Note: the PDK is modified. The flow below ran on ASAP7 with modified .lib files, in which the cells' delays, pin capacitances and power were randomly rescaled. The results are therefore not those of the original ASAP7. The other PDK files (.lef, .gds, wire RC) are unchanged.

### src/rtl/tri_bus_arbiter_if.sv
// ============================================================================
// Module  : tri_bus_arbiter_if
// Brief   : Request/grant/bus bundle between requesters and tri_bus_arbiter.
// Rev     : 1.0  initial release
// ============================================================================
`default_nettype none

interface tri_bus_arbiter_if #(
  parameter int NREQ = 4,
  parameter int W    = 8
);
  localparam int c_ow = (NREQ > 1) ? $clog2(NREQ) : 1;

  logic [NREQ-1:0]        req;
  logic [NREQ-1:0]        last;
  logic [NREQ-1:0][W-1:0] wdata;
  logic [NREQ-1:0]        gnt;
  logic [c_ow-1:0]        owner;
  logic                   bus_oe;
  logic [W-1:0]           bus_data;
  logic                   timeout;
  logic                   busy;

  // Requester side
  modport master (
    output req, last, wdata,
    input  gnt, owner, bus_oe, bus_data, timeout, busy
  );

  // Arbiter side
  modport slave (
    input  req, last, wdata,
    output gnt, owner, bus_oe, bus_data, timeout, busy
  );
endinterface

`default_nettype wire

### src/rtl/tri_bus_arbiter.sv
// ============================================================================
// Module  : tri_bus_arbiter
// Brief   : Round-robin single-owner bus arbiter with one-cycle turnaround
//           and a hold timeout that revokes long ownerships.
// Rev     : 1.0  initial release
// ============================================================================
`default_nettype none

module tri_bus_arbiter #(
  parameter int NREQ     = 4,
  parameter int W        = 8,
  parameter int MAX_HOLD = 15
) (
  input  logic              clk,
  input  logic              rst_n,
  tri_bus_arbiter_if.slave  bus
);

  localparam int              c_ow       = (NREQ > 1) ? $clog2(NREQ) : 1;
  localparam logic [1:0]      c_idle     = 2'd0;
  localparam logic [1:0]      c_grant    = 2'd1;
  localparam logic [1:0]      c_turn     = 2'd2;
  localparam logic [7:0]      c_max_hold = 8'(MAX_HOLD);
  localparam logic [c_ow-1:0] c_last_idx = c_ow'(NREQ - 1);
  localparam logic [c_ow:0]   c_nreq     = (c_ow + 1)'(NREQ);
  localparam logic [NREQ-1:0] c_one      = NREQ'(1);

  logic [1:0]      r_state;
  logic [c_ow-1:0] r_ptr;
  logic [c_ow-1:0] r_owner;
  logic [7:0]      r_hold;
  logic [NREQ-1:0] r_gnt;
  logic            r_bus_oe;
  logic            r_timeout;

  logic [1:0]      w_state_nxt;
  logic [c_ow-1:0] w_ptr_nxt;
  logic [c_ow-1:0] w_owner_nxt;
  logic [7:0]      w_hold_nxt;
  logic [NREQ-1:0] w_gnt_nxt;
  logic            w_timeout_nxt;

  logic            w_any_req;
  logic            w_found;
  logic [c_ow:0]   w_sum;
  logic [c_ow-1:0] w_idx;
  logic [c_ow-1:0] w_pick;
  logic            w_own_req;
  logic            w_own_last;
  logic            w_expire;
  logic            w_release;
  logic [W-1:0]    w_bus_data;

  assign w_any_req  = |bus.req;
  assign w_own_req  = bus.req[r_owner];
  assign w_own_last = bus.last[r_owner];
  assign w_expire   = (r_hold == c_max_hold);
  assign w_release  = !w_own_req || w_own_last || w_expire;

  // Rotating priority: first set request at or above r_ptr, wrapping.
  always_comb begin
    w_found = 1'b0;
    w_pick  = r_ptr;
    w_sum   = '0;
    w_idx   = '0;
    for (int i = 0; i < NREQ; i++) begin
      w_sum = {1'b0, r_ptr} + (c_ow + 1)'(i);
      if (w_sum >= c_nreq) begin
        w_sum = w_sum - c_nreq;
      end
      w_idx = w_sum[c_ow-1:0];
      if (!w_found && bus.req[w_idx]) begin
        w_found = 1'b1;
        w_pick  = w_idx;
      end
    end
  end

  always_ff @(posedge clk or negedge rst_n) begin
    if (!rst_n) begin
      r_state   <= c_idle;
      r_ptr     <= '0;
      r_owner   <= '0;
      r_hold    <= '0;
      r_gnt     <= '0;
      r_bus_oe  <= 1'b0;
      r_timeout <= 1'b0;
    end else begin
      r_state   <= w_state_nxt;
      r_ptr     <= w_ptr_nxt;
      r_owner   <= w_owner_nxt;
      r_hold    <= w_hold_nxt;
      r_gnt     <= w_gnt_nxt;
      r_bus_oe  <= |w_gnt_nxt;
      r_timeout <= w_timeout_nxt;
    end
  end

  always_comb begin
    w_state_nxt = r_state;
    case (r_state)
      c_idle:  w_state_nxt = w_any_req ? c_grant : c_idle;
      c_grant: w_state_nxt = w_release ? c_turn : c_grant;
      c_turn:  w_state_nxt = w_any_req ? c_grant : c_idle;
      default: w_state_nxt = c_idle;
    endcase
  end

  always_comb begin
    w_gnt_nxt     = '0;
    w_owner_nxt   = r_owner;
    w_hold_nxt    = r_hold;
    w_ptr_nxt     = r_ptr;
    w_timeout_nxt = 1'b0;
    case (r_state)
      c_idle, c_turn: begin
        if (w_any_req) begin
          w_owner_nxt = w_pick;
          w_gnt_nxt   = c_one << w_pick;
          w_hold_nxt  = 8'd1;
        end else begin
          w_hold_nxt  = '0;
        end
      end
      c_grant: begin
        if (w_release) begin
          w_ptr_nxt     = (r_owner == c_last_idx) ? '0 : r_owner + 1'b1;
          w_hold_nxt    = '0;
          // Timeout only when the hold limit alone caused the release.
          w_timeout_nxt = w_own_req && !w_own_last;
        end else begin
          w_gnt_nxt     = r_gnt;
          w_hold_nxt    = r_hold + 8'd1;
        end
      end
      default: begin
        w_hold_nxt = '0;
      end
    endcase
  end

  assign w_bus_data   = r_bus_oe ? bus.wdata[r_owner] : '0;

  assign bus.gnt      = r_gnt;
  assign bus.owner    = r_owner;
  assign bus.bus_oe   = r_bus_oe;
  assign bus.bus_data = w_bus_data;
  assign bus.timeout  = r_timeout;
  assign bus.busy     = (r_state != c_idle);

endmodule

`default_nettype wire

### src/flat_wrapper.sv
// flat-port wrapper written by rule: the top's interface ports become plain ports
module tri_bus_arbiter_flat 
#(
  parameter int NREQ     = 4,
  parameter int W        = 8,
  parameter int MAX_HOLD = 15
)
  (clk, rst_n, bus_req, bus_last, bus_wdata, bus_gnt, bus_owner, bus_bus_oe, bus_bus_data, bus_timeout, bus_busy);
  tri_bus_arbiter_if #(.NREQ(NREQ), .W(W)) bus_i ();
  input  logic clk;
  input  logic rst_n;
  input wire logic [$bits(bus_i.req)-1:0] bus_req;
  input wire logic [$bits(bus_i.last)-1:0] bus_last;
  input wire logic [$bits(bus_i.wdata)-1:0] bus_wdata;
  output wire logic [$bits(bus_i.gnt)-1:0] bus_gnt;
  output wire logic [$bits(bus_i.owner)-1:0] bus_owner;
  output wire logic [$bits(bus_i.bus_oe)-1:0] bus_bus_oe;
  output wire logic [$bits(bus_i.bus_data)-1:0] bus_bus_data;
  output wire logic [$bits(bus_i.timeout)-1:0] bus_timeout;
  output wire logic [$bits(bus_i.busy)-1:0] bus_busy;
  assign bus_i.req = bus_req;
  assign bus_i.last = bus_last;
  assign bus_i.wdata = bus_wdata;
  assign bus_gnt = bus_i.gnt;
  assign bus_owner = bus_i.owner;
  assign bus_bus_oe = bus_i.bus_oe;
  assign bus_bus_data = bus_i.bus_data;
  assign bus_timeout = bus_i.timeout;
  assign bus_busy = bus_i.busy;
  tri_bus_arbiter #(.NREQ(NREQ), .W(W), .MAX_HOLD(MAX_HOLD)) u_core (.clk(clk), .rst_n(rst_n), .bus(bus_i));
endmodule
### config.mk
export PLATFORM = asap7
export DESIGN_NAME = tri_bus_arbiter_flat
export DESIGN_NICKNAME = d
export VERILOG_FILES = /design/src/rtl/tri_bus_arbiter_if.sv /design/src/rtl/tri_bus_arbiter.sv /design/src/flat_wrapper.sv
export SDC_FILE = /design/constraint.sdc
export NUM_CORES = 1
export LEC_CHECK = 0
export ABC_AREA = 1
export BUFFER_PORTS_ARGS = -buffer_cell BUFx4_ASAP7_75t_R
export CAP_MARGIN = 20
export CORE_MARGIN = 2
export CORE_UTILIZATION = 55
export CORNER = TC
export DETAILED_ROUTE_END_ITERATION = 12
export PLACE_DENSITY = 0.85
export SLEW_MARGIN = 15
export SYNTH_ARGS = -nofsm -noshare
export SYNTH_HDL_FRONTEND = slang
export SYNTH_SLANG_ARGS = --single-unit
export TC_NLDM_LIB_FILES = /design/modified/asap7sc7p5t_AO_RVT_TT_nldm_211120.lib /design/modified/asap7sc7p5t_INVBUF_RVT_TT_nldm_220122.lib /design/modified/asap7sc7p5t_OA_RVT_TT_nldm_211120.lib /design/modified/asap7sc7p5t_SIMPLE_RVT_TT_nldm_211120.lib /design/modified/asap7sc7p5t_SEQ_RVT_TT_nldm_220123.lib
### constraint.sdc
# times in ps, capacitances in fF
create_clock -name clk -period 770 [get_ports clk]
set_input_delay 38.5 -clock clk [delete_from_list [all_inputs] [get_ports clk]]
set_output_delay 38.5 -clock clk [all_outputs]
set_load 1 [all_outputs]
### asap7_excerpts/config.mk
# Excerpt of asap7/config.mk
# A value set with ?= is a default, which the design's own settings replace.
export DONT_USE_CELLS          = *x1p*_ASAP7* *xp*_ASAP7*
export DONT_USE_CELLS          += SDF* ICG*
export PLACE_DENSITY ?= 0.60
export MIN_ROUTING_LAYER       ?= M2
export MIN_CLK_ROUTING_LAYER   ?= M4
export MAX_ROUTING_LAYER       ?= M7
### asap7_excerpts/tech.lef
# Excerpt of asap7/lef/asap7_tech_1x_201209.lef
LAYER M1
  TYPE ROUTING ;
  DIRECTION VERTICAL ;
  PITCH 0.036 ;
  WIDTH 0.018 ;
END M1
LAYER M2
  TYPE ROUTING ;
  DIRECTION HORIZONTAL ;
  WIDTH 0.018 ;
  PITCH 0.045 0.036 ;
END M2
LAYER M3
  TYPE ROUTING ;
  DIRECTION VERTICAL ;
  PITCH 0.036 ;
  WIDTH 0.018 ;
END M3
LAYER M4
  TYPE ROUTING ;
  DIRECTION HORIZONTAL ;
  PITCH 0.048 ;
  WIDTH 0.024 ;
END M4
LAYER M5
  TYPE ROUTING ;
  DIRECTION VERTICAL ;
  PITCH 0.048 ;
  WIDTH 0.024 ;
END M5
LAYER M6
  TYPE ROUTING ;
  DIRECTION HORIZONTAL ;
  PITCH 0.064 ;
  WIDTH 0.032 ;
END M6
LAYER M7
  TYPE ROUTING ;
  DIRECTION VERTICAL ;
  PITCH 0.064 ;
  WIDTH 0.032 ;
  TYPE ROUTING ;
  DIRECTION VERTICAL ;
END M7
# Excerpt of asap7/lef/asap7sc7p5t_28_R_1x_220121a.lef
SITE asap7sc7p5t
  CLASS CORE ;
  SIZE 0.054 BY 0.270 ;
END asap7sc7p5t
### asap7_excerpts/setRC.tcl
# Excerpt of asap7/setRC.tcl
# kohm/um and fF/um, for estimates until the routed wires are extracted.
set_layer_rc -layer M2 -resistance 4.62311E-02 -capacitance 1.84542E-01
set_layer_rc -layer M3 -resistance 3.63251E-02 -capacitance 1.53955E-01
set_layer_rc -layer M4 -resistance 2.03083E-02 -capacitance 1.89434E-01
set_layer_rc -layer M5 -resistance 1.93005E-02 -capacitance 1.71593E-01
set_layer_rc -layer M6 -resistance 1.18619E-02 -capacitance 1.76146E-01
set_layer_rc -layer M7 -resistance 1.25311E-02 -capacitance 1.47030E-01
set_wire_rc -signal -resistance 3.23151E-02 -capacitance 1.73323E-01
set_wire_rc -clock -resistance 5.13971E-02 -capacitance 1.44549E-01
### asap7_excerpts/modified/cells.lib
/* Modified .lib (not the original ASAP7 values) */
/* An excerpt, not the whole library; the values are the modified ones that the flow read. Cells:
   for some kinds of gate, the type with the most instances after synthesis of run 1. Some cells of
   the worst setup path after synthesis of run 1 are included. Delay tables are given for some arcs
   of that path, cut to the rows and columns near its slews and loads. Of an arc's conditions, only
   those that set its delay on the path are kept. The other tables are samples, cut to their first
   index points. Units and nominal conditions, the same in each file, are given once. Everything
   else is left out. */
/* /design/modified/asap7sc7p5t_AO_RVT_TT_nldm_211120.lib (modified) */
library (asap7sc7p5t_AO_RVT_TT_nldm_211120) {
  delay_model : table_lookup;
  capacitive_load_unit (1,ff);
  leakage_power_unit : "1pW";
  time_unit : "1ps";
  voltage_unit : "1V";
  input_threshold_pct_fall : 50;
  input_threshold_pct_rise : 50;
  nom_voltage : 0.7;
  output_threshold_pct_fall : 50;
  output_threshold_pct_rise : 50;
  slew_lower_threshold_pct_fall : 10;
  slew_lower_threshold_pct_rise : 10;
  slew_upper_threshold_pct_fall : 90;
  slew_upper_threshold_pct_rise : 90;
  lu_table_template (delay_template_7x7_x1) {
    variable_1 : input_net_transition;
    variable_2 : total_output_net_capacitance;
  }
  power_lut_template (power_template_7x7_x1) {
    variable_1 : input_transition_time;
    variable_2 : total_output_net_capacitance;
  }
  cell (AO22x1_ASAP7_75t_R) {
    area : 0.13122;
    leakage_power () {
      value : 135.997;
    }
    pin (Y) {
      direction : output;
      function : "(A1 * A2) + (B1 * B2)";
      internal_power () {
        related_pin : "B2";
        when : "(!A1 * !A2 * B1)";
        rise_power (power_template_7x7_x1) {
          index_1 ("5, 10");
          index_2 ("0.72, 1.44, 2.88");
          values ( \
            "0.112049, 0.116641, 0.120987", \
            "0.108994, 0.113117, 0.11756" \
          );
        }
      }
    }
    pin (A1) {
      direction : input;
      capacitance : 0.414347;
      rise_capacitance : 0.414347;
      fall_capacitance : 0.413737;
    }
    pin (A2) {
      direction : input;
      capacitance : 0.453519;
      rise_capacitance : 0.448727;
      fall_capacitance : 0.453519;
    }
    pin (B1) {
      direction : input;
      capacitance : 0.440595;
      rise_capacitance : 0.440595;
      fall_capacitance : 0.434664;
    }
    pin (B2) {
      direction : input;
      capacitance : 0.470021;
      rise_capacitance : 0.470021;
      fall_capacitance : 0.469795;
    }
  }
  cell (AOI21x1_ASAP7_75t_R) {
    area : 0.11664;
    pin (Y) {
      direction : output;
      function : "(!A1 * !B) + (!A2 * !B)";
      timing () {
        related_pin : "A2";
        timing_sense : negative_unate;
        timing_type : combinational;
        cell_fall (delay_template_7x7_x1) {
          index_1 ("10, 20");
          index_2 ("1.44, 2.88");
          values ( \
            "12.3645, 16.9683", \
            "14.8312, 19.6479" \
          );
        }
      }
    }
    pin (A1) {
      direction : input;
      capacitance : 1.2349;
      rise_capacitance : 1.2197;
      fall_capacitance : 1.2349;
    }
    pin (A2) {
      direction : input;
      capacitance : 1.06925;
      rise_capacitance : 1.06925;
      fall_capacitance : 1.06834;
    }
    pin (B) {
      direction : input;
      capacitance : 1.25915;
      rise_capacitance : 1.25915;
      fall_capacitance : 1.25696;
    }
  }
}
/* /design/modified/asap7sc7p5t_INVBUF_RVT_TT_nldm_220122.lib (modified) */
library (asap7sc7p5t_INVBUF_RVT_TT_nldm_211120) {
  lu_table_template (delay_template_7x7_x1) {
    variable_1 : input_net_transition;
    variable_2 : total_output_net_capacitance;
  }
  cell (BUFx6f_ASAP7_75t_R) {
    area : 0.1458;
    leakage_power () {
      value : 368.345;
    }
    pin (Y) {
      direction : output;
      function : "A";
      timing () {
        related_pin : "A";
        timing_sense : positive_unate;
        timing_type : combinational;
        cell_fall (delay_template_7x7_x1) {
          index_1 ("40, 80");
          index_2 ("11.52, 23.04");
          values ( \
            "51.2565, 61.6001", \
            "64.5273, 75.1388" \
          );
        }
      }
    }
    pin (A) {
      direction : input;
      capacitance : 1.07055;
      rise_capacitance : 1.0695;
      fall_capacitance : 1.07055;
    }
  }
  cell (INVx1_ASAP7_75t_R) {
    area : 0.04374;
    leakage_power () {
      value : 57.2979;
    }
    pin (Y) {
      direction : output;
      function : "!A";
    }
    pin (A) {
      direction : input;
      capacitance : 0.756312;
      rise_capacitance : 0.756312;
      fall_capacitance : 0.755969;
    }
  }
  cell (INVx3_ASAP7_75t_R) {
    area : 0.0729;
    pin (Y) {
      direction : output;
      function : "!A";
      timing () {
        related_pin : "A";
        timing_sense : negative_unate;
        timing_type : combinational;
        cell_fall (delay_template_7x7_x1) {
          index_1 ("10, 20, 40");
          index_2 ("2.88, 5.76");
          values ( \
            "14.3545, 19.7518", \
            "18.899, 25.7489", \
            "24.978, 34.383" \
          );
        }
      }
    }
    pin (A) {
      direction : input;
      capacitance : 2.15557;
      rise_capacitance : 2.1542;
      fall_capacitance : 2.15557;
    }
  }
}
/* /design/modified/asap7sc7p5t_OA_RVT_TT_nldm_211120.lib (modified) */
library (asap7sc7p5t_OA_RVT_TT_nldm_211120) {
  lu_table_template (delay_template_7x7_x1) {
    variable_1 : input_net_transition;
    variable_2 : total_output_net_capacitance;
  }
  cell (OA21x2_ASAP7_75t_R) {
    area : 0.10206;
    leakage_power () {
      value : 110.25;
    }
    pin (Y) {
      direction : output;
      function : "(A1 * B) + (A2 * B)";
      timing () {
        related_pin : "A1";
        timing_sense : positive_unate;
        timing_type : combinational;
        cell_rise (delay_template_7x7_x1) {
          index_1 ("5, 10");
          index_2 ("1.44, 2.88");
          values ( \
            "29.4489, 34.5978", \
            "31.5722, 36.7177" \
          );
        }
      }
    }
    pin (A1) {
      direction : input;
      capacitance : 0.626793;
      rise_capacitance : 0.618274;
      fall_capacitance : 0.626793;
    }
    pin (A2) {
      direction : input;
      capacitance : 0.660927;
      rise_capacitance : 0.659834;
      fall_capacitance : 0.660927;
    }
    pin (B) {
      direction : input;
      capacitance : 0.647099;
      rise_capacitance : 0.647099;
      fall_capacitance : 0.638575;
    }
  }
}
/* /design/modified/asap7sc7p5t_SIMPLE_RVT_TT_nldm_211120.lib (modified) */
library (asap7sc7p5t_SIMPLE_RVT_TT_nldm_211120) {
  lu_table_template (delay_template_7x7_x1) {
    variable_1 : input_net_transition;
    variable_2 : total_output_net_capacitance;
  }
  power_lut_template (power_template_7x7_x1) {
    variable_1 : input_transition_time;
    variable_2 : total_output_net_capacitance;
  }
  cell (AND2x2_ASAP7_75t_R) {
    area : 0.08748;
    leakage_power () {
      value : 182.739;
    }
    pin (Y) {
      direction : output;
      function : "(A * B)";
      timing () {
        related_pin : "A";
        timing_sense : positive_unate;
        timing_type : combinational;
        cell_rise (delay_template_7x7_x1) {
          index_1 ("5, 10");
          index_2 ("1.44, 2.88");
          values ( \
            "22.9573, 27.1906", \
            "24.3883, 28.6088" \
          );
        }
      }
    }
    pin (A) {
      direction : input;
      capacitance : 0.526825;
      rise_capacitance : 0.526825;
      fall_capacitance : 0.512412;
    }
    pin (B) {
      direction : input;
      capacitance : 0.573691;
      rise_capacitance : 0.573367;
      fall_capacitance : 0.573691;
    }
  }
  cell (NAND2x1_ASAP7_75t_R) {
    area : 0.08748;
    leakage_power () {
      value : 62.9525;
    }
    pin (Y) {
      direction : output;
      function : "(!A) + (!B)";
      internal_power () {
        related_pin : "B";
        rise_power (power_template_7x7_x1) {
          index_1 ("5, 10");
          index_2 ("0.72, 1.44, 2.88");
          values ( \
            "0.244308, 0.254026, 0.261897", \
            "0.234696, 0.242311, 0.251118" \
          );
        }
      }
    }
    pin (A) {
      direction : input;
      capacitance : 0.92087;
      rise_capacitance : 0.92087;
      fall_capacitance : 0.887193;
    }
    pin (B) {
      direction : input;
      capacitance : 0.921008;
      rise_capacitance : 0.919624;
      fall_capacitance : 0.921008;
    }
  }
  cell (NAND2x2_ASAP7_75t_R) {
    area : 0.1458;
    pin (Y) {
      direction : output;
      function : "(!A) + (!B)";
      timing () {
        related_pin : "A";
        timing_sense : negative_unate;
        timing_type : combinational;
        cell_rise (delay_template_7x7_x1) {
          index_1 ("20, 40");
          index_2 ("1.44, 2.88");
          values ( \
            "15.8026, 18.8769", \
            "21.4023, 25.5362" \
          );
        }
      }
    }
    pin (A) {
      direction : input;
      capacitance : 1.78751;
      rise_capacitance : 1.78751;
      fall_capacitance : 1.71821;
    }
    pin (B) {
      direction : input;
      capacitance : 1.89675;
      rise_capacitance : 1.89547;
      fall_capacitance : 1.89675;
    }
  }
  cell (NOR2x1_ASAP7_75t_R) {
    area : 0.08748;
    leakage_power () {
      value : 68.9328;
    }
    pin (Y) {
      direction : output;
      function : "(!A * !B)";
      timing () {
        related_pin : "A";
        timing_sense : negative_unate;
        timing_type : combinational;
        cell_rise (delay_template_7x7_x1) {
          index_1 ("5, 10");
          index_2 ("0.72, 1.44");
          values ( \
            "18.4224, 23.9914", \
            "21.4069, 27.0199" \
          );
        }
      }
    }
    pin (A) {
      direction : input;
      capacitance : 0.901224;
      rise_capacitance : 0.867369;
      fall_capacitance : 0.901224;
    }
    pin (B) {
      direction : input;
      capacitance : 0.915462;
      rise_capacitance : 0.915462;
      fall_capacitance : 0.913239;
    }
  }
  cell (OR4x1_ASAP7_75t_R) {
    area : 0.10206;
    leakage_power () {
      value : 74.6146;
    }
    pin (Y) {
      direction : output;
      function : "(A) + (B) + (C) + (D)";
      timing () {
        related_pin : "A";
        timing_sense : positive_unate;
        timing_type : combinational;
        cell_rise (delay_template_7x7_x1) {
          index_1 ("5, 10");
          index_2 ("0.72, 1.44, 2.88");
          values ( \
            "23.079, 28.3214, 38.2787", \
            "25.9773, 31.1948, 41.1614" \
          );
        }
      }
    }
    pin (A) {
      direction : input;
      capacitance : 0.51271;
      rise_capacitance : 0.51271;
      fall_capacitance : 0.509548;
    }
    pin (B) {
      direction : input;
      capacitance : 0.474595;
      rise_capacitance : 0.465324;
      fall_capacitance : 0.474595;
    }
    pin (C) {
      direction : input;
      capacitance : 0.471088;
      rise_capacitance : 0.461845;
      fall_capacitance : 0.471088;
    }
    pin (D) {
      direction : input;
      capacitance : 0.48782;
      rise_capacitance : 0.477121;
      fall_capacitance : 0.48782;
    }
  }
  cell (TIEHIx1_ASAP7_75t_R) {
    area : 0.04374;
    leakage_power () {
      value : 1.09604;
    }
    pin (H) {
      direction : output;
      function : "1";
    }
  }
  cell (XNOR2x1_ASAP7_75t_R) {
    area : 0.17496;
    pin (Y) {
      direction : output;
      function : "(A * B) + (!A * !B)";
      timing () {
        related_pin : "A";
        timing_sense : positive_unate;
        timing_type : combinational;
        when : "B";
        cell_fall (delay_template_7x7_x1) {
          index_1 ("20, 40");
          index_2 ("1.44, 2.88, 5.76, 11.52");
          values ( \
            "26.6948, 31.1926, 39.9224, 57.2489", \
            "32.3754, 36.9762, 45.8573, 63.3363" \
          );
        }
      }
    }
    pin (A) {
      direction : input;
      capacitance : 1.61073;
      rise_capacitance : 1.57554;
      fall_capacitance : 1.61073;
    }
    pin (B) {
      direction : input;
      capacitance : 1.60733;
      rise_capacitance : 1.59577;
      fall_capacitance : 1.60733;
    }
  }
  cell (XOR2x2_ASAP7_75t_R) {
    area : 0.16038;
    leakage_power () {
      value : 201.008;
    }
    pin (Y) {
      direction : output;
      function : "(A * !B) + (!A * B)";
    }
    pin (A) {
      direction : input;
      capacitance : 0.976087;
      rise_capacitance : 0.889496;
      fall_capacitance : 0.976087;
    }
    pin (B) {
      direction : input;
      capacitance : 1.03035;
      rise_capacitance : 1.03035;
      fall_capacitance : 1.0222;
    }
  }
}
/* /design/modified/asap7sc7p5t_SEQ_RVT_TT_nldm_220123.lib (modified) */
library (asap7sc7p5t_SEQ_RVT_TT_nldm_220123) {
  lu_table_template (delay_template_7x7) {
    variable_1 : input_net_transition;
    variable_2 : total_output_net_capacitance;
  }
  power_lut_template (passive_power_template_7x1) {
    variable_1 : input_transition_time;
  }
  cell (DFFASRHQNx1_ASAP7_75t_R) {
    area : 0.37908;
    leakage_power () {
      value : 308.754;
    }
    pin (QN) {
      direction : output;
      function : "IQN";
      timing () {
        related_pin : "CLK";
        timing_sense : non_unate;
        timing_type : rising_edge;
        cell_fall (delay_template_7x7) {
          index_1 ("5, 10");
          index_2 ("2.88, 5.76, 11.52");
          values ( \
            "84.6923, 101.613, 128.848", \
            "86.8712, 103.792, 131.032" \
          );
        }
      }
    }
    pin (CLK) {
      direction : input;
      capacitance : 0.523076;
      rise_capacitance : 0.523076;
      fall_capacitance : 0.521038;
      internal_power () {
        when : "(!D * !RESETN * !SETN * !QN)";
        rise_power (passive_power_template_7x1) {
          index_1 ("5, 10");
          values ( \
            "0.242983, 0.240338" \
          );
        }
      }
    }
    pin (D) {
      direction : input;
      capacitance : 0.634697;
      rise_capacitance : 0.634697;
      fall_capacitance : 0.631393;
    }
    pin (RESETN) {
      direction : input;
      capacitance : 0.835963;
      rise_capacitance : 0.835963;
      fall_capacitance : 0.833176;
    }
    pin (SETN) {
      direction : input;
      capacitance : 1.21978;
      rise_capacitance : 1.21728;
      fall_capacitance : 1.21978;
    }
    ff (IQN,IQNN) {
      clear : "!SETN";
      clocked_on : "CLK";
      next_state : "!D";
      preset : "!RESETN";
    }
  }
}
(results with the modified .lib)
* The excerpt's cells in the synthesized netlist of run 1
** Cells by type
- NAND2x1 :: count 38, total area 3.324 µm²
- INVx1 :: count 24, total area 1.050 µm²
- DFFASRHQNx1 :: count 20, total area 7.582 µm²
- AO22x1 :: count 17, total area 2.231 µm²
- AND2x2 :: count 12, total area 1.050 µm²
- NAND2x2 :: count 11, total area 1.604 µm²
- OA21x2 :: count 9, total area 0.919 µm²
- NOR2x1 :: count 6, total area 0.525 µm²
- AOI21x1 :: count 5, total area 0.583 µm²
- XOR2x2 :: count 3, total area 0.481 µm²
- INVx3 :: count 3, total area 0.219 µm²
- BUFx6f :: count 2, total area 0.292 µm²
- XNOR2x1 :: count 1, total area 0.175 µm²
- OR4x1 :: count 1, total area 0.102 µm²
- TIEHIx1 :: count 1, total area 0.044 µm²
- types not in the excerpt (15) :: count 41, total area 4.607 µm²
- total :: count 194, total area 24.786 µm²

* Slew, load and delay along the worst setup path after synthesis of run 1
OpenSTA, ideal clock, no wires.
** Launch
- Path type :: reg-to-reg
- Launch clock arrival :: 0.0 ps
** Arc by arc
- DFFASRHQNx1 :: pins CLK to QN, transitions rise to fall, input slew 0.0 ps, fanout 3, load 4.20 fF, cell delay 90.3 ps
- BUFx6f :: pins A to Y, transitions fall to fall, input slew 58.7 ps, fanout 10, load 11.62 fF, cell delay 57.5 ps
- XNOR2x1 :: pins A to Y, transitions fall to fall, input slew 29.6 ps, fanout 3, load 3.60 fF, cell delay 36.2 ps
- NAND2x2 :: pins A to Y, transitions fall to rise, input slew 32.1 ps, fanout 1, load 1.90 fF, cell delay 20.4 ps
- NAND2x2 :: pins B to Y, transitions rise to fall, input slew 20.8 ps, fanout 3, load 3.76 fF, cell delay 15.0 ps
- NAND2x2 :: pins B to Y, transitions fall to rise, input slew 18.1 ps, fanout 1, load 2.15 fF, cell delay 14.7 ps
- INVx3 :: pins A to Y, transitions rise to fall, input slew 20.3 ps, fanout 4, load 4.13 fF, cell delay 22.0 ps
- NAND2x1 :: pins B to Y, transitions fall to rise, input slew 24.2 ps, fanout 1, load 0.92 fF, cell delay 15.4 ps
- NAND2x1 :: pins A to Y, transitions rise to fall, input slew 20.5 ps, fanout 1, load 1.90 fF, cell delay 14.8 ps
- NAND2x2 :: pins B to Y, transitions fall to rise, input slew 17.0 ps, fanout 2, load 2.96 fF, cell delay 16.2 ps
- NAND2x2 :: pins B to Y, transitions rise to fall, input slew 21.9 ps, fanout 1, load 1.90 fF, cell delay 11.7 ps
- NAND2x2 :: pins B to Y, transitions fall to rise, input slew 13.4 ps, fanout 3, load 2.30 fF, cell delay 13.4 ps
- AOI21x1 :: pins A2 to Y, transitions rise to fall, input slew 18.7 ps, fanout 2, load 2.66 fF, cell delay 18.5 ps
- INVx2 :: pins A to Y, transitions fall to rise, input slew 32.2 ps, fanout 1, load 0.63 fF, cell delay 18.6 ps
** At the end point
- Arrival time :: 364.6 ps
- Data required time :: 734.2 ps
- Slack :: 369.5 ps

(results with the modified .lib)
==> results list, run 1 <==
* Vias per cell: 6.07
- The root buffer cell chosen for the clock tree is BUFx2.
* Deepest clock path buffer count: 2
- PostCTS Resize Cnt: 0
* Fraction of final layout cells with drive strength greater than 1: 41.2%
* Worst-case clock skew: 7.85 ps
* Clock latency reported for the late side of the worst-skew pair: 74 ps
* Static leakage power: 0.0235 uW
- Largest net degree at the start of global routing: 21
- Net switching is 48.6% of the power.
- The die is 10.7 microns wide.
- Remaining antenna violation count: 0
- The floorplan step defined a core boundary enclosing 43.0 sq um.
- DRT Pass-1 Iters: 2
- Across all layers, the routed design uses 1942 vias.
- Critical path class: reg -> reg
- Slew HR: 39.1%
* Initial detailed-routing violation count: 34
- Unrepaired setup endpoints after global routing: no
- Hold/Removal Path Class: in -> async
- The analysis attributes to net switching a power of 123 uW.
* Maximum VDD drop: 1.88 mV
- Length of routed wiring on M2: 241 microns
- Once detailed placement completed, the half-perimeter wirelength came to 452 microns.
* Clock input transition at the sequential cells of the worst setup and hold paths: 54 ps
- Routed wire length per instance: 1.70 microns
* Clock Power Share: 5.2%
* Vias in the first global route: 1655
- Maximum clock rate: 1910 MHz
* Data required time at the worst endpoint: 819 ps
- Fin Setup TNS: 0 ps
* Final clock period utilization by the worst path: 68.0%
- Sum of M3 wire segment lengths after detailed routing: 208 microns
* M4 WL post-DR: 70 microns
- After technology mapping, the gate count stands at 194.
* Aggregate routed wire length: 543 microns
- Synthesis instantiated 30 different standard cells from the library.
- Boundary Pins: 59
* Final core occ: 76.2%
- Routability-driven placement finished with a final weighted congestion of 0.549.
* Arrival time worst endpoint: 572 ps
- Number of buffers inserted by port buffering: 58
* Initial cell density of the core: 57.6%
- Compared with the post-synthesis result, the final layout area differs by 32.4%.
- FF+latch count, synth: 20
- Kind of end point of the critical path: flop
* Y dimension of the die: 10.7 microns
- Setup violations remaining at the end of the flow were counted as 0.
* Count of max-cap constraint violations: 0
- Mean cell area of the mapped netlist: 0.128 sq um
* Depth of the CTS H-tree: 1
- Final count of hold timing violations: 0
* Part of the power in registers: 18.5%
* Ratio of total power to cell area: 7730 nW/um^2
- Portion of total power attributed to combinational logic: 76.2%
* Slew @ Worst Pin: 195 ps
- Clock buffers created by TritonCTS: 3
- Worst hold slack: 35.8 ps
* Layout net count: 316
- Global routing consumed, over all layers together, 5.74% of the routing resources.
- The smallest clock period supported by the final layout is computed as 523 ps.
* YS warnings: 1
- The flow ran to the end, and the final reports show no timing, DRC or antenna violations.
- The final max-slew violation count came to 0.
* Clock tree from TritonCTS: built
- The first global-routing pass estimated 841 microns of wire.
- Placement Rows: 24
- Sequential elements use 30.6% of the synthesized area.
* Crit-path max FO: 12
- Power comes to 254 uW.
- The cell area that synthesis handed to floorplanning was 24.8 sq um.
* Element type at the critical path start: flop
- Total Die Area: 115 sq um
* Remaining global-route overflow: 0
- Internal Pwr Total: 130 uW
- Antenna cells: 0
- The clock drives 20 sinks.
* # DRC: 0
[metrics by stage]
stage,cells,worst slack (ps),area (sq um)
detailed placement,315,257,32.4
global placement,315,261,32.4
floorplan,213,370,25.6
global route,320,229,32.8
finish,320,247,32.8
CTS,320,248,32.8
[path summary, 6_finish.rpt]
path | start | endpoint | slack (ps) | depth (start not counted)
setup / recovery | u_core.r_ptr[0]$_DFFE_PN0P_ | u_core.bus.bus_oe$_DFF_PN0_ | 247 | 10
hold / removal | rst_n | u_core.r_hold[2]$_DFF_PN0_ | 36 | 3
setup reg to reg | u_core.r_ptr[0]$_DFFE_PN0P_ | u_core.bus.bus_oe$_DFF_PN0_ | 247 | 10
hold reg to reg | u_core.r_hold[1]$_DFF_PN0_ | u_core.r_hold[1]$_DFF_PN0_ | 85 | 2
max in group asynchronous | rst_n | u_core.r_hold[6]$_DFF_PN0_ | 695 | 3
min in group clk | bus_last[0] | u_core.bus.timeout$_DFF_PN0_ | 40 | 5
[synth_stat cells]
master	count	area share [%]
AOI22x1	2	1.2
NAND2x2	11	6.5
OAI21x1	2	0.94
TIEHIx1	1	0.18
INVx3	3	0.88
NAND3x1	6	3.9
NOR2x1	6	2.1
AND2x4	1	0.59
AND3x4	1	0.82
INVx2	6	1.4
AND3x2	1	0.41
AO21x1	8	2.8
INVx1	24	4.2
OR4x1	1	0.41
BUFx4f	1	0.47
BUFx3	1	0.35
AND4x1	1	0.41
NOR2x2	1	0.59
AO22x1	17	9.0
NAND2x1	38	13
AOI211x1	1	0.71
AND2x2	12	4.2
DFFASRHQNx1	20	31
AND3x1	8	2.8
OA21x2	9	3.7
XOR2x2	3	1.9
BUFx6f	2	1.2
AOI21x1	5	2.4
XNOR2x1	1	0.71
NAND3x2	1	1.2
[critical path: stages, from the launching register on]
cell	delay, ps
DFFASRHQNx1	168
INVx3	81
NAND2x2	33
NAND3x1	18
NAND2x2	29
INVx3	20
AOI21x1	23
XOR2x2	35
NOR2x2	32
AOI21x1	29
NAND3x1	24
[per-layer routing]
layer / track usage (%) / share of wire (%) / up-vias
M1: - / - / 763
M2: 15.3 / 44 / 1023
M3: 8.79 / 38 / 140
M4: 2.33 / 13 / 16
M5: 1.84 / 4.2 / 0
M6: 0 / 0 / 0
M7: 0 / 0 / -
[placed cells by master (no fill, tap or decap)]
cell type,n
AND2x2,12
AND2x4,1
AND3x1,8
AND3x2,1
AND3x4,1
AND4x1,1
AO21x1,8
AO22x1,17
AOI211x1,1
AOI21x1,5
AOI22x1,2
BUFx2,5
BUFx4,58
DFFASRHQNx1,20
INVx1,24
INVx2,6
INVx3,3
NAND2x1,38
NAND2x2,11
NAND3x1,6
NAND3x2,1
NOR2x1,6
NOR2x2,1
OA21x2,9
OAI21x1,2
OR4x1,1
TIEHIx1,20
XNOR2x1,1
XOR2x2,3
[sequential cells by signal, summed over array words and instances (netlist names)]
signal and flops:
u_core.r_ptr 2, u_core.r_hold 8, u_core.bus.gnt 4, u_core.bus.timeout 1
u_core.bus.bus_oe 1, u_core.bus.owner 2, u_core.r_state 2
[power by group through the flow]
stage	Combinational (uW)	Clock, uW	Sequential [uW]
final	193	13.3	47.0
after global routing	202	14.3	48.0
after CTS	194	13.4	47.2
after detailed placement	194	0	48.0
after global placement	192	0	48.0
after floorplan	168	0	40.2
[what timing repair did]
action | in CTS | in global routing
endpoints found under the hold margin | 20 | 0
hold buffers | 2 | 0
setup buffers | 0 | 0
[area by class of cell]
cell class	count	area [sq um]
Fill cell	256	10.2
Sequential cell	20	7.58
Tap cell	48	1.40
Timing Repair Buffer	60	6.07
Tie cell	20	0.875
Multi-Input combinational cell	136	15.0
Inverter	33	1.62
Clock buffer	3	0.219
[cell families after synthesis]
kind of cell | count (synthesis) | share of synthesized area [%]
buf+inv | 37 | 8.53
simple gates | 88 | 37.4
flops | 20 | 30.6
other cells | 1 | 0.176
xor+xnor | 4 | 2.65
compound gates | 44 | 20.7
Power figures use the tool's default switching activity.
==> run 2, diff against run 1 <==
- ABC_AREA: 1 -> 0
- CORE_UTILIZATION: 55 -> 51
- PLACE_DENSITY: 0.85 -> 0.82
- clock period: 770 -> 510 ps (I/O delays scaled with it)
(results with the modified .lib)
==> run 2 against run 1 <==
Non-clock buffer count up 4. Area after synthesis down 17%. Clock skew up 0.64 ps. Synthesized cell count down 16%. Clock power rose to 3.1 times the previous value. Final cell count down 12%. First-iteration DRC count unchanged. Clock-buffer cell count up 1. Critical endpoint is now bus_bus_data[4]. Largest power group unchanged.
==> results list, run 2 <==
- Vias in the first global route: 1666 (+0.66%)
- The count of buffering cells on the critical path with inverters included came to 3 (+1).
- More flip-flops sit in one register than any other, and that register is u_core.r_hold.
- Remaining global-route overflow: 0 (unchanged)
* Arrival time worst endpoint: 470 ps (-102 ps)
- The width of the chip is 10.4 microns (-3.4%).
- Static timing analysis puts the maximum clock frequency at 2020 MHz.
* Number of buffers added for setup after CTS: 0 (unchanged)
* Reg2Reg Depth: 5 (-5)
* Slew HR: 55.7% (+17 points)
- Slew @ Worst Pin: 142 ps (-53.3 ps)
* Area grow syn2layout: 40.7%
- The final-layout fill cell count is 200 (-22%).
- Clock tree root driver cell: BUFx2
- Cell Count Post-Placement: 277 (-12%)
- YS warnings: 1 (unchanged)
* Result of the run: completed
- Broken down by cell family, the worst path's largest delay share belongs to buffers and inverters.
* Multi-input logic area: 11.3 sq um (-25%)
- The commonest cells after synthesis are AO21x1 (20), DFFASRHQNx1 (20), INVx1 (19), AND2x2 (18), OR2x2 (12).
* Max-slew violation count: 0 (unchanged)
* Clock buffers created by TritonCTS: 3 (unchanged)
* Commonest register cell after synthesis: DFFASRHQNx1
* Share of synthesized area occupied by flip-flops and latches: 36.8% (+6.2 points)
- Ratio of total power to cell area: 10600 nW/um^2 (+37%)
* Fin Setup TNS: 0 ps (unchanged)
- The area occupied by registers came to 7.58 sq um (unchanged).
* Worst-case clock skew: 8.50 ps (+0.642 ps)
- FF+latch count, synth: 20 (unchanged)
* Y dimension of the die: 10.4 microns (-3.4%)
- Final clock period utilization by the worst path: 97.1%
- Kind of end point of the critical path: output pin
- Layout net count: 282 (-11%)
- Final core occ: 77.8% (+1.6 points)
- The per-cell via count in the routed design is 6.40 (+5.4%).
* Dominant cell type by area after synthesis: DFFASRHQNx1
* Total Die Area: 107 sq um (-6.6%)
- Data required time at the worst endpoint: 485 ps (-334 ps)
* Cell count after synthesis: 162 (-16%)
- Remaining antenna violation count: 0 (unchanged)
- Antenna cells: 0 (unchanged)
- The number of DRC violations after detailed-routing iteration 0 was 34 (unchanged).
* Fraction of final layout cells with drive strength greater than 1: 49.8% (+8.6 points)
- Leaving out fill and tap cells, the most frequent cell in the layout is BUFx4.
- Mean cell area of the mapped netlist: 0.127 sq um (-0.53%)
* Number of buffers inserted by port buffering: 58 (unchanged)
- Via count: 1810 (-6.8%)
- Top library cells by usage in the layout, fill and taps aside: BUFx4 (58), AO21x1 (20), DFFASRHQNx1 (20), TIEHIx1 (20), INVx1 (19)
- The number of placement rows came to 22 (-8.3%).
- The critical path depth in cells came to 6 (-4).
* Top cell type's share of synthesized area: 36.8% (+6.2 points)
- Clock tree from TritonCTS: built
* Number of clock sinks: 20 (unchanged)
- Tot GR Track Use: 5.86% (+0.12 points)
- Among all stages on the critical path, the largest delay is contributed by DFFASRHQNx1.
- The worst setup path is launched from a flop.
- Clock latency reported for the late side of the worst-skew pair: 76 ps (+2 ps)
- Final count of hold timing violations: 0 (unchanged)
- Cells along the critical path: INVx1 > BUFx3 > AO21x1 > OR2x2 > OA211x2 > BUFx4
* Fin crit period: 495 ps
- The tightest min-delay check is of the in -> async type.
* Unrepaired setup endpoints after global routing: no
- The post-route DRC violation count was 0 (unchanged).
* Clock input transition at the sequential cells of the worst setup and hold paths: 60 ps (+6 ps)
- The detailed-routing iteration count for the pre-antenna-repair pass came to 3 (+1).
* Boundary Pins: 59 (unchanged)
- Crit-path max FO: 18 (+6)
- Post-synth design cell area: 20.6 sq um (-17%)
- Critical path class: reg -> out
- Endpoints failing setup: 0 (unchanged)
- The static leakage power came to 0.0225 uW (-4.4%).
- The placed wire-length estimate is 452 microns (about the same).
* Non-filler cells in the finished layout: 283 (-12%)
- The number of H-tree levels came to 1 (unchanged).
* Routability congestion estimate from global placement: 0.568 (+3.4%)
- Worst hold slack: 19.7 ps (-16.1 ps)
- The core outline area came to 37.2 sq um (-14%).
- The initial standard-cell utilization of the core came to 55.3% (-2.3 points).
- The unique cell type count in the Yosys netlist is 29 (-3.3%).
* Routed wire length per instance: 1.88 microns (+11%)
- The total of max-cap violations is 0 (unchanged).
- Synth top area cells: DFFASRHQNx1 (37%), AO21x1 (8.5%), AND2x2 (7.6%), OR2x2 (5.1%), OA211x2 (4.5%)
- Global-route wire length before repair: 828 microns (-1.5%)
* Number of flip-flops under the largest register name: 8 (unchanged)
- The total routed wirelength is 532 microns (-2.0%).
- Maximum VDD drop: 3.77 mV (+100%)
- The proportion of register bits with asynchronous set or reset after synthesis came to 100% (unchanged).
- The longest individual stage delay on the worst path is 109 ps (-59 ps).
- Deepest clock path buffer count: 2 (unchanged)
- Largest net degree at the start of global routing: 21 (unchanged)
-- run 2: changes by cell type after synthesis, moves of 7 or more --
cell / change
BUFx2: +8
AO21x1: +12
OA21x2: -7
NAND2x2: -11
OR2x2: +12
NAND2x1: -28
AO22x1: -15
OA211x2: +8
-- run 2: layout make-up --
cell class	instances	area share [%]
Inverter	19	2.87
Tie cell	20	3.02
Timing Repair Buffer	64	22.2
Clock buffer	4	2.27
Tap cell	44	4.43
Sequential cell	20	26.2
Multi-Input combinational cell	112	39.1
-- run 2: metal layers --
layer / global-route usage [%] / share of wire, % / routed length (microns) / up-vias
M7: 0 / 0 / 0 / -
M6: 0 / 0 / 0 / 0
M5: 2.28 / 6.4 / 34 / 0
M4: 1.62 / 11 / 56 / 43
M3: 11.5 / 47 / 252 / 159
M2: 13.0 / 35 / 188 / 921
M1: - / - / - / 687
-- run 2: worst paths after layout --
check | start | end | slack, ps
setup / recovery | u_core.bus.owner[1]$_DFFE_PN0P_ | bus_bus_data[4] | 15
hold / removal | rst_n | u_core.r_ptr[1]$_DFFE_PN0P_ | 20
setup reg to reg | u_core.r_hold[0]$_DFF_PN0_ | u_core.r_hold[7]$_DFF_PN0_ | 76
hold reg to reg | u_core.bus.gnt[1]$_DFF_PN0_ | u_core.bus.gnt[1]$_DFF_PN0_ | 77
max in group asynchronous | rst_n | u_core.r_hold[5]$_DFF_PN0_ | 451
min in group clk | bus_req[3] | u_core.bus.gnt[3]$_DFF_PN0_ | 34
-- run 2: metrics by stage --
step | total power (uW) | worst slack (ps) | instance area (sq um)
after floorplan | 213 | 108 | 21.4
after global placement | 265 | 101 | 28.2
after detailed placement | 269 | 88.3 | 28.2
after CTS | 309 | 17.7 | 29.0
after global routing | 319 | 1.28 | 29.0
final | 308 | 14.9 | 29.0
-- run 2: where the power goes --
part	switching (uW)	leakage, uW	total [uW]	internal (uW)
combinational	82.3	0.0183	197	115
sequential	17.3	0.00339	69.5	52.3
clock	15.7	0.000829	40.9	25.2
total	115	0.0225	308	192
-- run 2: repair_timing --
action | CTS | global route
endpoints found under the hold margin | 20 | 0
gates resized for setup | 0 | 0
hold buffers | 2 | 0
-- run 2: logic make-up (layout without fill, tap and decap cells) --
kind of cell	count (synthesis)	in the layout	synth area share (%)
AND/OR/NAND/NOR	63	63	28.2
AO/OA/AOI/OAI	46	46	24.4
buffers and inverters	29	87	8.00
flip-flops	20	20	36.8
XOR/XNOR	3	3	2.34
other	1	20	0.212
-- run 2: worst reg2reg max path: stages, from the launching register on --
cell and delay, ps:
DFFASRHQNx1 112, OR4x2 108, OR3x1 73, OR2x2 59, XOR2x2 39, AND2x2 23
==> run 3, diff against run 2 <==
- BUFFER_PORTS_ARGS: -buffer_cell BUFx4_ASAP7_75t_R -> -buffer_cell BUFx2_ASAP7_75t_R
- CORE_UTILIZATION: 51 -> 52
- CTS_BUF_LIST: unset -> BUFx8_ASAP7_75t_R
- PLACE_DENSITY: 0.82 -> 0.83
(results with the modified .lib)
==> run 3 against run 2 <==
Critical path depth unchanged. Clock power increased by 2%. Worst hold slack got worse by 7.7 ps. Die area decreased by 1.2%. Critical path type unchanged.
==> results list, run 3 (same netlist as run 2, synthesis figures left out) <==
- Vias in the first global route: 1567 (-5.9%)
* Max-slew violation count: 0 (unchanged)
- Area after DPL: 26.5 sq um (-6.0%)
- The net load switching power was 115 uW (+0.15%).
- The ratio of final minimum period to clock period was 89.0% (-8.1 points).
- Length of routed wiring on M2: 179 microns (-4.8%)
- Aggregate routed wire length: 505 microns (-5.1%)
- Count of max-cap constraint violations: 0 (unchanged)
* Remaining antenna violation count: 0 (unchanged)
* Arrival time worst endpoint: 428 ps (-41 ps)
* PostCTS Resize Cnt: 0 (unchanged)
- The combinational fraction of design power is 62.6% (-1.5 points).
- Crit Reg-Reg Endpoint: u_core.r_hold[7]$_DFF_PN0_
- Tot GR Track Use: 5.69% (-0.17 points)
- Reg2Reg Depth: 5 (unchanged)
- Fin crit period: 454 ps (-41.4 ps)
* Clock tree root driver cell: BUFx8
- Kind of end point of the critical path: output pin
- Die Width: 10.3 microns (-0.59%)
- The per-cell via count in the routed design came to 6.34 (-0.85%).
* Post-detail-place hpwl: 406 microns (-10%)
- The count of endpoints failing hold in the final timing report came to 0 (unchanged).
* Antenna cells: 0 (unchanged)
- Launching element of the worst setup path: u_core.bus.owner[1]$_DFFE_PN0P_
* M4 WL post-DR: 64 microns (+14%)
* Deepest clock path buffer count: 2 (unchanged)
- Crit-path max FO: 18 (unchanged)
- Element type at the critical path start: flop
- Number of buffers inserted by port buffering: 58 (unchanged)
- The number of DRC violations after detailed-routing iteration 0 is 49 (+44%).
- The setup TNS came to 0 ps (unchanged).
- The initial standard-cell utilization of the core came to 55.8% (+0.48 points).
* Area grow syn2layout: 33.0%
- Layout net count: 283 (+0.35%)
* Clock input transition at the sequential cells of the worst setup and hold paths: 24 ps (-36 ps)
- The detail-routed net length per standard cell was 1.78 microns (-5.4%).
- Switching Fraction: 39.3% (+1.9 points)
* Part of the power in registers: 23.2% (+0.6 points)
- Final instance area: 27.4 sq um (-5.4%)
- Remaining global-route overflow: 0 (unchanged)
- The die outline height came to 10.3 microns (-0.59%).
- The library cell used most frequently in the layout, excluding fill and tap cells, is BUFx2.
- Top library cells by usage in the layout, fill and taps aside: BUFx2 (61), AO21x1 (20), DFFASRHQNx1 (20), TIEHIx1 (20), INVx1 (19)
- Ratio of total power to cell area: 10700 nW/um^2 (+0.88%)
- The number of ports placed on the die boundary came to 59 (unchanged).
* Maximum clock rate: 2200 MHz (+9.1%)
- Number of buffers added for setup after CTS: 0 (unchanged)
* Global-route wire length before repair: 798 microns (-3.6%)
- The static leakage power was 0.0197 uW (-12%).
- Critical path class: reg -> out
- Non-filler cells in the finished layout: 284 (+0.35%)
- The layout cell share with drive strength beyond 1 came to 50.0% (+0.21 points).
- The share of power burned in the clock network was 14.2% (+0.9 points).
- Total Die Area: 106 sq um (-1.2%)
* Std-Cell Core Area: 36.9 sq um (-0.86%)
- Endpoints failing setup: 0 (unchanged)
- The clock net sink count was 20 (unchanged).
* Clock buffers created by TritonCTS: 3 (unchanged)
- Depth of the CTS H-tree: 1 (unchanged)
- DRT Pass-1 Iters: 3 (unchanged)
- Unrepaired setup endpoints after global routing: no
- Termination of the worst setup path: bus_bus_data[2]
* Via count: 1801 (-0.50%)
* Maximum VDD drop: 3.13 mV (-17%)
* Number of flip-flops under the largest register name: 8 (unchanged)
- Sum of M3 wire segment lengths after detailed routing: 209 microns (-17%)
- Data required time at the worst endpoint: 485 ps (about the same)
- Clock latency reported for the late side of the worst-skew pair: 70 ps (-6 ps)
- Slew HR: 57.5% (+1.8 points)
* Result of the run: completed
- The startpoint identified for the worst register-to-register timing path is u_core.r_hold[0]$_DFF_PN0_.
* # DRC: 0 (unchanged)
- The path class of the tightest hold or removal check is in -> async.
- TritonCTS built the clock tree.
* Slew @ Worst Pin: 136 ps (-5.78 ps)
- Internal Pwr Total: 178 uW (-7.5%)
* Cell Count Post-Placement: 277 (unchanged)
* Register with the most flip-flops: u_core.r_hold
* Post-CTS Hold Buffers: 3 (+1)
* FF-to-FF setup slack: 91 ps (+15 ps)
- The global placer's final weighted congestion is 0.547 (-3.6%).
* Worst-case clock skew: 2.91 ps (-5.59 ps)
* Placement Rows: 22 (unchanged)
- Largest net degree at the start of global routing: 19 (-9.5%)
run 3: routing by layer:
layer | part of all wire (%) | GRT usage, %
M7 | 0 | 0
M5 | 10 | 3.36
M4 | 13 | 2.67
M2 | 35 | 12.3
M6 | 0 | 0
M3 | 41 | 9.77
run 3: worst max-delay path: stages (launching register included):
cell and delay (ps):
DFFASRHQNx1 90, INVx1 38, BUFx3 65, AO21x1 37, OR2x2 39, OA211x2 50
BUFx2 35
run 3: how the worst min path moves through the flow:
stage,cells past startpoint,from,slack [ps],to
after floorplan,0,rst_n,-1,u_core.bus.bus_oe$_DFF_PN0_
after global placement,1,rst_n,54,u_core.bus.gnt[0]$_DFF_PN0_
after detailed placement,1,rst_n,54,u_core.r_hold[5]$_DFF_PN0_
after CTS,3,rst_n,12,u_core.bus.owner[1]$_DFFE_PN0P_
after global routing,3,rst_n,14,u_core.bus.owner[1]$_DFFE_PN0P_
final,3,rst_n,12,u_core.bus.owner[1]$_DFFE_PN0P_
run 3: cell type report:
cell class              count  area [sq um]
inverters                  19         0.831
multi-input cells         112          11.3
repair buffers             65          4.80
well taps                  44          1.28
clock buffers               4         0.700
flip-flops and latches     20          7.58
fillers                   204          9.51
tie cells                  20         0.875
run 3: power groups by stage:
stage	logic (uW)	registers (uW)	clock network, uW
final	184	68.0	41.8
after global routing	194	69.3	42.7
after CTS	185	68.1	41.5
after detailed placement	183	69.2	0
after global placement	183	69.0	0
after floorplan	148	64.6	0
run 3: stage by stage:
step	hold slack [ps]	worst slack (ps)	utilization, %	power, uW
final	12.0	56.2	74.2	294
after floorplan	-1.17	108	-	213
after global routing	14.4	42.8	74.2	306
after CTS	12.5	56.8	74.2	294
after detailed placement	54.0	94.0	71.7	253
after global placement	54.5	99.8	71.7	252
